## src/rtl/mem_stage.sv

```systemverilog
// mem_stage: MEM-stage controller; stalls upstream while a load/store is outstanding, drives data-memory handshake, resolves taken branches, registers write-back fields.
//   Ports: clk, rst (async, active-high); EX/MEM inputs (BPC_in, gprDes_in, aluOut_in, gprB_in, zero_in, pcSel_in, memR_in, memW_in, regW_in, memToR_in);
//   stall (comb); branch_taken/flush/branch_target; dm_req/dm_we/dm_addr/dm_wdata/dm_rdata/dm_ack; wb_regW/wb_gprDes/wb_data; err.
//   Optional macro MEMSTG_TIMEOUT_EN: abort a WAIT after TIMEOUT unacknowledged cycles with an err pulse.
module mem_stage #(
  parameter int TIMEOUT = 15,
  parameter int TO_W = 4
) (
  input  logic        clk,
  input  logic        rst,
  input  logic [31:0] BPC_in,
  input  logic [4:0]  gprDes_in,
  input  logic [31:0] aluOut_in,
  input  logic [31:0] gprB_in,
  input  logic        zero_in,
  input  logic        pcSel_in,
  input  logic        memR_in,
  input  logic        memW_in,
  input  logic        regW_in,
  input  logic        memToR_in,
  output logic        stall,
  output logic        branch_taken,
  output logic        flush,
  output logic [31:0] branch_target,
  output logic        dm_req,
  output logic        dm_we,
  output logic [31:0] dm_addr,
  output logic [31:0] dm_wdata,
  input  logic [31:0] dm_rdata,
  input  logic        dm_ack,
  output logic        wb_regW,
  output logic [4:0]  wb_gprDes,
  output logic [31:0] wb_data,
  output logic        err
);
  typedef enum logic {IDLE, WAIT} state_t;
  state_t state, state_nx;
  logic mem_op, expire, br;
  logic l_regW, l_memToR;
  logic [4:0] l_des;
  assign mem_op = memR_in | memW_in;
  assign br = (state == IDLE) & !mem_op & pcSel_in & zero_in;
`ifdef MEMSTG_TIMEOUT_EN
  logic [TO_W-1:0] cnt;
  assign expire = (state == WAIT) & !dm_ack & (cnt == TO_W'(TIMEOUT));
`else
  assign expire = 1'b0;
`endif
  // rst gates stall so upstream is released the instant reset is asserted
  always_comb begin
    state_nx = state;
    stall = 1'b0;
    if (state == IDLE) begin
      state_nx = mem_op ? WAIT : IDLE;
      stall = mem_op & !rst;
    end else begin
      state_nx = (dm_ack | expire) ? IDLE : WAIT;
      stall = !dm_ack & !expire & !rst;
    end
  end
  always_ff @(posedge clk or posedge rst) begin
    if (rst) begin
      state <= IDLE;
      dm_req <= 1'b0;
      dm_we <= 1'b0;
      dm_addr <= '0;
      dm_wdata <= '0;
      wb_regW <= 1'b0;
      wb_gprDes <= '0;
      wb_data <= '0;
      branch_taken <= 1'b0;
      flush <= 1'b0;
      branch_target <= '0;
      err <= 1'b0;
      l_regW <= 1'b0;
      l_memToR <= 1'b0;
      l_des <= '0;
`ifdef MEMSTG_TIMEOUT_EN
      cnt <= '0;
`endif
    end else begin
      state <= state_nx;
      branch_taken <= br;
      flush <= br;
      if (br) branch_target <= BPC_in;
      err <= expire;
      if (state == IDLE) begin
        if (mem_op) begin
          dm_req <= 1'b1;
          dm_we <= memW_in;
          dm_addr <= aluOut_in;
          dm_wdata <= gprB_in;
          l_regW <= regW_in;
          l_memToR <= memToR_in;
          l_des <= gprDes_in;
          wb_regW <= 1'b0;
`ifdef MEMSTG_TIMEOUT_EN
          cnt <= '0;
`endif
        end else begin
          wb_regW <= regW_in;
          wb_gprDes <= gprDes_in;
          wb_data <= aluOut_in;
        end
      end else if (dm_ack) begin
        dm_req <= 1'b0;
        wb_regW <= l_regW;
        wb_gprDes <= l_des;
        wb_data <= l_memToR ? dm_rdata : dm_addr;
      end else begin
        wb_regW <= 1'b0;
        if (expire) dm_req <= 1'b0;
`ifdef MEMSTG_TIMEOUT_EN
        else cnt <= cnt + 1'b1;
`endif
      end
    end
  end
endmodule

```

## config.mk

```make
export PLATFORM = asap7
export DESIGN_NAME = mem_stage
export DESIGN_NICKNAME = d
export VERILOG_FILES = /design/src/rtl/mem_stage.sv
export SDC_FILE = /design/constraint.sdc
export NUM_CORES = 1
export LEC_CHECK = 0
export BUFFER_PORTS_ARGS = -buffer_cell BUFx4_ASAP7_75t_R
export CAP_MARGIN = 5
export CORE_MARGIN = 1.5
export CORE_UTILIZATION = 50
export CORNER = TC
export CTS_CLUSTER_SIZE = 28
export DETAILED_ROUTE_END_ITERATION = 7
export PLACE_DENSITY = 0.8
export SYNTH_ARGS = -nofsm -noshare
export SYNTH_HDL_FRONTEND = slang
export SYNTH_SLANG_ARGS = --single-unit
export TNS_END_PERCENT = 10
```

## constraint.sdc

```tcl
# times in ps, capacitances in fF
create_clock -name clk -period 920 [get_ports clk]
set_input_delay 92 -clock clk [delete_from_list [all_inputs] [get_ports clk]]
set_output_delay 92 -clock clk [all_outputs]
set_load 2 [all_outputs]
```

==> results of run 1 <==
==> placed cells by master (no fill, tap or decap), drive strengths merged <==
cell type / netlist / layout
OR2: 33 / 33
INV: 142 / 151
DFFASRHQN: 145 / 145
NOR2: 2 / 2
OR3: 1 / 1
AO21: 104 / 104
AND3: 32 / 32
AOI21: 1 / 1
OA221: 5 / 5
BUF: 53 / 305
NAND2: 12 / 12
TIELO: 1 / 1
TIEHI: 1 / 145
AND2: 35 / 35
AO221: 32 / 32
OA21: 104 / 104
AO32: 1 / 1
==> Yosys cell counts (5+ instances only) <==
cell type,number,area [um^2]
DFFASRHQNx1_ASAP7_75t_R,145,55.0
NAND2x1_ASAP7_75t_R,12,1.05
OA21x2_ASAP7_75t_R,104,10.6
AND2x2_ASAP7_75t_R,34,2.97
BUFx2_ASAP7_75t_R,41,2.99
AO21x1_ASAP7_75t_R,104,9.10
AO221x1_ASAP7_75t_R,32,4.67
OR2x2_ASAP7_75t_R,33,2.89
OA221x2_ASAP7_75t_R,5,1.17
AND3x1_ASAP7_75t_R,32,2.80
BUFx3_ASAP7_75t_R,8,0.700
INVx1_ASAP7_75t_R,141,6.17
==> per-layer routing <==
metal | routed length (um) | vias to the layer above | GRT usage (%)
M1 | - | 2923 | -
M2 | 932 | 4343 | 23.7
M3 | 1240 | 664 | 20.3
M4 | 372 | 181 | 5.66
M5 | 183 | 2 | 4.56
M6 | 0 | 0 | 0
M7 | 0 | - | 0
==> per-stage QoR <==
| step | utilization [%] | setup slack, ps | instance area [um^2] |
|---|---|---|---|
| 2_1_floorplan | - | 224 | 108 |
| 3_3_place_gp | 68.0 | 318 | 136 |
| 3_5_place_dp | 68.0 | 311 | 136 |
| 4_1_cts | 70.3 | 221 | 140 |
| 5_1_grt | 70.3 | 189 | 140 |
| 6_report | 70.3 | 221 | 140 |
==> kinds of logic after synthesis <==
| family | Yosys count | synth area share (%) |
|---|---|---|
| compound gates | 247 | 25.4 |
| buf+inv | 195 | 10.3 |
| flops | 145 | 54.2 |
| simple gates | 115 | 10.0 |
| other cells | 2 | 0.0862 |
==> power breakdown <==
part | internal (W) | total, W | leakage, nW | switching (W)
sequential | 0.000232 | 0.000249 | 26.4 | 0.0000176
combinational | 0.000152 | 0.000273 | 71.0 | 0.000121
clock | 0.0000884 | 0.000161 | 6.42 | 0.0000729
==> worst register-to-register path, stage by stage (launching register included) <==
cell and delay [ps]:
DFFASRHQNx1_ASAP7_75t_R 146, INVx1_ASAP7_75t_R 110, OR3x2_ASAP7_75t_R 100, INVx2_ASAP7_75t_R 92
OA21x2_ASAP7_75t_R 62
==> state kept, by name, summed over array words and instances, names as in the netlist, 5 cells and up <==
| name | cells |
|---|---|
| dm_addr | 32 |
| l_des | 5 |
| branch_target | 32 |
| wb_gprDes | 5 |
| wb_data | 32 |
| dm_wdata | 32 |
==> area by class of cell <==
type / instances / area, um^2
fill: 1053 / 59.2
timing repair buffer: 285 / 29.0
tap: 104 / 3.03
clock buffer: 20 / 3.79
tie: 146 / 6.39
sequential: 145 / 55.0
inverter: 142 / 6.27
multi-input combinational: 362 / 36.0
clock inverter: 9 / 0.744
==> final timing paths <==
check	from	end	slack, ps	cells past startpoint
setup / recovery	state$_DFF_PP0_	stall	221	5
hold / removal	rst	dm_wdata[28]$_DFFE_PP0P_	21	2
setup reg to reg	state$_DFF_PP0_	branch_target[28]$_DFFE_PP0P_	391	4
hold reg to reg	dm_req$_DFFE_PP0P_	dm_req$_DFFE_PP0P_	61	1
max in group asynchronous	rst	wb_data[21]$_DFFE_PP0P_	755	3
min in group clk	gprB_in[14]	dm_wdata[14]$_DFFE_PP0P_	37	2
==> impl_metrics.json, run 1 <==
{
  "detail_route.iter0.violations": 243,
  "finish.net_count": 1241,
  "routed-via-count": 8113,
  "synth_top_flop_cell": "DFFASRHQNx1_ASAP7_75t_R",
  "timing.critical_path.fanout_max": 39,
  "post-route-period-util_pct": 76.0,
  "max-cap-violations": 0,
  "critical_path_at_ps": 607,
  "synth.yosys.warnings": 1,
  "gp_congestion": 0.559,
  "final.setup.tns_ps": 0,
  "synthesis.instances": 704,
  "antenna_left": 0,
  "rsz0062_at_grt": "no",
  "fmax_mhz": 1430,
  "io_port_bufs": 280,
  "syn_area_per_cell_um2": 0.144,
  "final-instance-count-excl-fill": 1213,
  "path_class": "reg -> out",
  "cts_post_setup_buffers_inserted": 0,
  "clk_latency_ps": 83,
  "shortest_clock_period_the_worst_path_allows_after_layout_ps": 699,
  "routedWlPerCell_um": 2.25,
  "start_util_pct": 50.9,
  "ir_drop_uv": 1800,
  "design_power_total_w": 0.000683,
  "critical_path.cell_chain": "INVx1 -> AND2x2 -> NOR2x2 -> AND2x2 -> BUFx4",
  "timing.hold.ws_ps": 21.4,
  "cts_buffers": 17,
  "class_of_the_tightest_hold_or_removal_check": "in -> async",
  "cell_at_the_root_of_the_clock_tree": "BUFx4_ASAP7_75t_R",
  "path_buf_inv": 2,
  "ctsHoldBuffers": 0,
  "timing.critical_path.slowest_cell_delay_ps": 137,
  "die_area_um2": 297,
  "vias_in_the_first_global_route": 7383,
  "clock_net_sink_count": 145,
  "viasPerCell": 6.69,
  "maxSlewViolCount": 0,
  "timing.critical_path.from_type": "flip-flop",
  "drive_above_1_share_pct": 44.6,
  "std_cell_rows": 52,
  "floorplan.core_area_um2": 199,
  "htree_num_levels": 4,
  "die_extent_in_x_um": 17.2,
  "grt_start_max_net_pins": 74,
  "critPathCaptureType": "primary output",
  "cp_common_cell": "AND2x2_ASAP7_75t_R",
  "ys_seq_elements": 145,
  "synth.yosys.seq_area_share_pct": 54.2,
  "outcome": "completed",
  "firstDrtPassIters": 4,
  "post_synthesis_cell_area_um2": 101,
  "worst-slew-pin-transition_ps": 268,
  "power_density_nw_per_um2": 4880,
  "grt_pass1_wl_mm": 4.15,
  "grt.overflow.total": 0,
  "syn_to_final_growth_pct": 38.2,
  "timing.critical_path.slowest_stage_cell": "DFFASRHQNx1_ASAP7_75t_R",
  "die-height_um": 17.2,
  "finalSetupViolCount": 0,
  "drc": 0,
  "place.detailed.instances": 1184,
  "cp.required_ps": 828,
  "dpl.hpwl_mm": 2.01,
  "finalHoldViolations": 0,
  "ys_types": 23,
  "leakagePower_nw": 104,
  "timing.slew.headroom_pct": 16.2,
  "clock_tree_from_tritoncts": "built",
  "clock_tree.buffer_depth": 2,
  "postCtsResizedCells": 0,
  "detail_route.wirelength_mm": 2.73,
  "crit_family": "simple AND/OR/NAND/NOR gates",
  "track_usage_pct": 10.9,
  "clock-skew-final_ps": 5.53,
  "pin_count": 282,
  "ys_async_sr_fraction_pct": 100,
  "diodes": 0,
  "clkTransAtPathRegs_ps": 15
}
(Power assumes the default switching activity.)
==> inputs of run 2 (changes only) <==
clock period = 720 ps   (was 920 ps; I/O delays follow)
==> run 2 against run 1 <==
Flip-flop and latch count unchanged. Register-to-register slack worse by 92 ps. Hold slack worse by 15 ps. Largest power group unchanged.
==> impl_metrics.json, run 2 (synthesis results as in run 1) <==
{
  "cp_common_cell": "AND2x2_ASAP7_75t_R",
  "firstDrtPassIters": 4,
  "post-route-period-util_pct": 77.1,
  "outcome": "completed",
  "final.setup.tns_ps": 0,
  "die_extent_in_x_um": 17.2,
  "minimum_setup_slack_among_reg_to_reg_paths_ps": 300,
  "floorplan.core_area_um2": 199,
  "io_port_bufs": 280,
  "clock_tree.buffer_depth": 2,
  "fill_cells": 1061,
  "power_density_nw_per_um2": 6300,
  "cell_at_the_root_of_the_clock_tree": "BUFx4_ASAP7_75t_R",
  "rsz0062_at_grt": "no",
  "cp.required_ps": 648,
  "rr_endpoint": "wb_data[4]$_DFFE_PP0P_",
  "final_core_utilization_pct": 70.6,
  "diodes": 0,
  "clock_tree_from_tritoncts": "built",
  "shortest_clock_period_the_worst_path_allows_after_layout_ps": 555,
  "gp_congestion": 0.572,
  "drive_above_1_share_pct": 44.8,
  "ir_drop_uv": 2220,
  "cts_post_setup_buffers_inserted": 0,
  "timing.critical_path.fanout_max": 39,
  "clock_net_sink_count": 145,
  "critPathCaptureType": "primary output",
  "layout_commonest_cell": "BUFx4_ASAP7_75t_R",
  "clk_latency_ps": 84,
  "track_usage_pct": 11.0,
  "fmax_mhz": 1800,
  "viasPerCell": 6.63,
  "die-height_um": 17.2,
  "ctsHoldBuffers": 0,
  "timing.critical_path.from_type": "flip-flop",
  "vias_in_the_first_global_route": 7445,
  "start_util_pct": 50.9,
  "detail_route.iter0.violations": 196,
  "routed-via-count": 8071,
  "pin_count": 282,
  "class_of_the_tightest_hold_or_removal_check": "in -> async",
  "path_class": "reg -> out",
  "clock-skew-final_ps": 5.93,
  "grt_pass1_wl_mm": 4.18,
  "maxSlewViolCount": 0,
  "std_cell_rows": 52,
  "syn_to_final_growth_pct": 38.8,
  "dr_wl_m3_mm": 1.19,
  "leakagePower_nw": 105,
  "critical_path_at_ps": 483,
  "die_area_um2": 297,
  "reg2regPathDepth": 3,
  "grt_start_max_net_pins": 102,
  "final_design_area_no_fill_um2": 141,
  "layout_common_cells": "BUFx4_ASAP7_75t_R, DFFASRHQNx1_ASAP7_75t_R, TIEHIx1_ASAP7_75t_R, INVx1_ASAP7_75t_R",
  "worst-slew-pin-transition_ps": 268,
  "routedWlPerCell_um": 2.25,
  "finalSetupViolCount": 0,
  "placed_cell_area_um2": 136,
  "route.m4.wl_um": 344,
  "timing.slew.headroom_pct": 16.1,
  "antenna_left": 0,
  "critical_path.cell_chain": "INVx1 -> AND2x2 -> NOR2x2 -> AND2x2 -> BUFx4",
  "timing.rr.start": "l_memToR$_DFFE_PP0P_",
  "multi_input_area_um2": 36.0,
  "dpl.hpwl_mm": 2.00,
  "htree_num_levels": 4,
  "cts_buffers": 17,
  "area.sequential_um2": 55.0,
  "grt.overflow.total": 0,
  "clkTransAtPathRegs_ps": 15,
  "timing.critical_path.slowest_cell_delay_ps": 97,
  "detail_route.wirelength_mm": 2.74,
  "postCtsResizedCells": 0,
  "drc": 0,
  "wire_length_on_m2_um": 965,
  "finish.net_count": 1242,
  "max-cap-violations": 0,
  "finalHoldViolations": 0,
  "timing.critical_path.slowest_stage_cell": "NOR2x2_ASAP7_75t_R"
}
-- run 2: cell count changes in the layout (fill, tap and decap cells not counted), sizes merged --
cell | before | now
BUF | 305 | 308
INV | 151 | 152
-- run 2: worst max-delay path by stage --
stage | from | to | slack [ps] | depth (start not counted)
6_report | state$_DFF_PP0_ | stall | 165 | 5
5_1_grt | state$_DFF_PP0_ | stall | 144 | 5
4_1_cts | state$_DFF_PP0_ | stall | 165 | 5
3_5_place_dp | state$_DFF_PP0_ | stall | 256 | 5
3_3_place_gp | state$_DFF_PP0_ | stall | 260 | 5
2_1_floorplan | rst | stall | 64 | 2
-- run 2: worst max-delay path, delay by kind of cell, from the launching register on --
kind | cells | cell delay (ps)
flops | 1 | 64
buf+inv | 2 | 90
simple gates | 3 | 238
-- run 2: layout make-up --
| cell class | instances | area share (%) |
|---|---|---|
| flip-flops and latches | 145 | 39.0 |
| multi-input cells | 362 | 25.5 |
| well taps | 104 | 2.15 |
| tie cells | 146 | 4.53 |
| repair buffers | 286 | 20.7 |
| inverters | 142 | 4.45 |
| clock buffers | 22 | 2.91 |
| clock inverters | 10 | 0.652 |
-- run 2: layer usage --
| metal | track usage, % | up-vias |
|---|---|---|
| M1 | - | 2928 |
| M4 | 4.78 | 187 |
| M6 | 0 | 0 |
| M3 | 19.6 | 687 |
| M2 | 24.6 | 4267 |
| M7 | 0 | - |
| M5 | 5.99 | 2 |
-- run 2: power by group --
group          switching, W  internal, W
Combinational      0.000155     0.000194
Sequential        0.0000212     0.000296
Clock             0.0000971     0.000123
-- run 2: through the flow --
| step | hold slack [ps] | power [W] | setup WS (ps) | cells |
|---|---|---|---|---|
| 6_report | 6.63 | 0.000887 | 165 | 1217 |
| 5_1_grt | 2.60 | 0.000915 | 144 | 1217 |
| 4_1_cts | 9.92 | 0.000892 | 165 | 1217 |
| 3_5_place_dp | 59.9 | 0.000673 | 256 | 1185 |
| 3_3_place_gp | 59.0 | 0.000669 | 260 | 1185 |
| 2_1_floorplan | 56.4 | 0.000532 | 64.4 | 848 |
==> inputs of run 3 (changes only) <==
clock period = 530 ps   (was 720 ps; I/O delays follow)
==> run 3 against run 2 <==
Non-clock buffer count grew 75. Sequential share of layout area shrank 1.5 points. Clock skew shrank 1.0 ps. Via count grew 6.4%. Register-to-register slack lost 140 ps. Largest power group unchanged.
==> impl_metrics.json, run 3 (synthesis results as in run 1) <==
{
  "finalHoldViolations": 0,
  "floorplan.core_area_um2": 199,
  "path_buf_inv": 2,
  "class_of_the_tightest_hold_or_removal_check": "in -> reg",
  "layout_common_cells": "BUFx4_ASAP7_75t_R, DFFASRHQNx1_ASAP7_75t_R, TIEHIx1_ASAP7_75t_R, INVx1_ASAP7_75t_R",
  "route.m4.wl_um": 371,
  "pin_count": 282,
  "critical_path_at_ps": 418,
  "maxSlewViolCount": 0,
  "ir_drop_uv": 3230,
  "timing.slew.headroom_pct": 18.5,
  "timing.critical_path.slowest_cell_delay_ps": 65,
  "cts_buffers": 17,
  "grt.overflow.total": 0,
  "timing.critical_path.slowest_stage_cell": "DFFASRHQNx1_ASAP7_75t_R",
  "clock-skew-final_ps": 4.90,
  "critical_path.cell_chain": "BUFx6f -> AND2x4 -> NOR2x2 -> AND2x2 -> BUFx4",
  "place.detailed.instances": 1187,
  "final.setup.tns_ps": 0,
  "routed-via-count": 8588,
  "syn_to_final_growth_pct": 44.2,
  "cp.required_ps": 477,
  "rsz0062_at_grt": "no",
  "layout_commonest_cell": "BUFx4_ASAP7_75t_R",
  "post-route-period-util_pct": 88.8,
  "power.switching_w": 0.000378,
  "power_frac_seq_pct": 35.1,
  "drc": 0,
  "die_extent_in_x_um": 17.2,
  "leakagePower_nw": 110,
  "outcome": "completed",
  "shortest_clock_period_the_worst_path_allows_after_layout_ps": 471,
  "timing.critical_path.fanout_max": 101,
  "clock_network_power_share_pct": 24.8,
  "routedWlPerCell_um": 2.18,
  "power_density_nw_per_um2": 8320,
  "std_cell_rows": 52,
  "wire_length_on_m2_um": 973,
  "dpl.hpwl_mm": 1.95,
  "detail_route.iter0.violations": 218,
  "io_port_bufs": 280,
  "postCtsResizedCells": 0,
  "clk_latency_ps": 82,
  "clkTransAtPathRegs_ps": 16,
  "worst-slew-pin-transition_ps": 261,
  "crit_family": "simple AND/OR/NAND/NOR gates",
  "timing.critical_path.from_type": "flip-flop",
  "power.share.switching_pct": 31.0,
  "finalSetupViolCount": 0,
  "antenna_left": 0,
  "clock_tree_from_tritoncts": "built",
  "gp_congestion": 0.550,
  "clock_net_sink_count": 145,
  "fill_cells": 1011,
  "grt_pass1_wl_mm": 4.28,
  "grt_start_max_net_pins": 102,
  "vias_in_the_first_global_route": 7833,
  "dr_wl_m3_mm": 1.29,
  "die-height_um": 17.2,
  "die_area_um2": 297,
  "detail_route.wirelength_mm": 2.81,
  "final-instance-count-excl-fill": 1292,
  "viasPerCell": 6.65,
  "finish.net_count": 1317,
  "fmax_mhz": 2120,
  "clock_tree.buffer_depth": 2,
  "start_util_pct": 50.9,
  "cellInternalPower_w": 0.000839,
  "cell_at_the_root_of_the_clock_tree": "BUFx4_ASAP7_75t_R",
  "critPathCaptureType": "primary output",
  "max-cap-violations": 0,
  "timing.hold.ws_ps": 5.35,
  "firstDrtPassIters": 4,
  "diodes": 0,
  "drive_above_1_share_pct": 48.3,
  "logic_pwr_share_pct": 40.2,
  "path_class": "reg -> out",
  "track_usage_pct": 11.2,
  "htree_num_levels": 4
}
==> run 3: changes by cell type in the layout (fill, tap and decap cells not counted), sizes merged <==
cell | before | now
BUF | 308 | 383
==> run 3: final timing paths <==
kind                                    start                             to  slack (ps)  cells after the start
min                                    dm_ack              wb_regW$_DFF_PP0_           5                      2
min reg2reg                dm_req$_DFFE_PP0P_             dm_req$_DFFE_PP0P_          60                      1
max                           state$_DFF_PP0_                          stall          59                      5
min in group asynchronous                 rst       dm_wdata[22]$_DFFE_PP0P_          17                      3
max in group asynchronous                 rst              wb_regW$_DFF_PP0_         355                      4
max reg2reg                   state$_DFF_PP0_  branch_target[28]$_DFFE_PP0P_         156                      4
==> run 3: worst register-to-register path, stage by stage (launching register included) <==
cell	delay [ps]
DFFASRHQNx1_ASAP7_75t_R	63
INVx1_ASAP7_75t_R	51
OR3x2_ASAP7_75t_R	89
INVx2_ASAP7_75t_R	95
OA21x2_ASAP7_75t_R	56
==> run 3: what timing repair did <==
action,CTS,global route
setup buffers,0,0
hold endpoints to repair,69,5
hold buffers,68,5
==> run 3: power by group through the flow <==
stage               registers [W]  clock network [W]  logic [W]
finish                   0.000427           0.000301   0.000489
global route             0.000430           0.000313   0.000510
CTS                      0.000427           0.000303   0.000490
detailed placement       0.000433                  0   0.000480
global placement         0.000432                  0   0.000476
floorplan                0.000432                  0   0.000290
==> run 3: layout make-up <==
type	count	area [um^2]	share of cell area, %
Clock buffer	22	4.10	2.80
Clock inverter	10	0.919	0.628
Inverter	142	6.27	4.28
Multi-Input combinational cell	362	36.0	24.6
Sequential cell	145	55.0	37.6
Tap cell	104	3.03	2.07
Tie cell	146	6.39	4.36
Timing Repair Buffer	361	34.7	23.7
==> run 3: through the flow <==
| step | cell area (um^2) | worst slack, ps | utilization, % | total power (W) |
|---|---|---|---|---|
| after floorplan | 108 | 150 | - | 0.000722 |
| after global placement | 136 | 170 | 68.2 | 0.000909 |
| after detailed placement | 136 | 166 | 68.2 | 0.000913 |
| after CTS | 146 | 82.7 | 73.2 | 0.00122 |
| after global routing | 146 | 31.4 | 73.4 | 0.00125 |
| final | 146 | 59.4 | 73.4 | 0.00122 |
==> run 3: per-layer routing <==
metal	share of wire (%)	global-route usage (%)
M7	0	0
M2	35	25.1
M4	13	4.39
M3	46	21.4
M5	6.3	4.43
M6	0	0
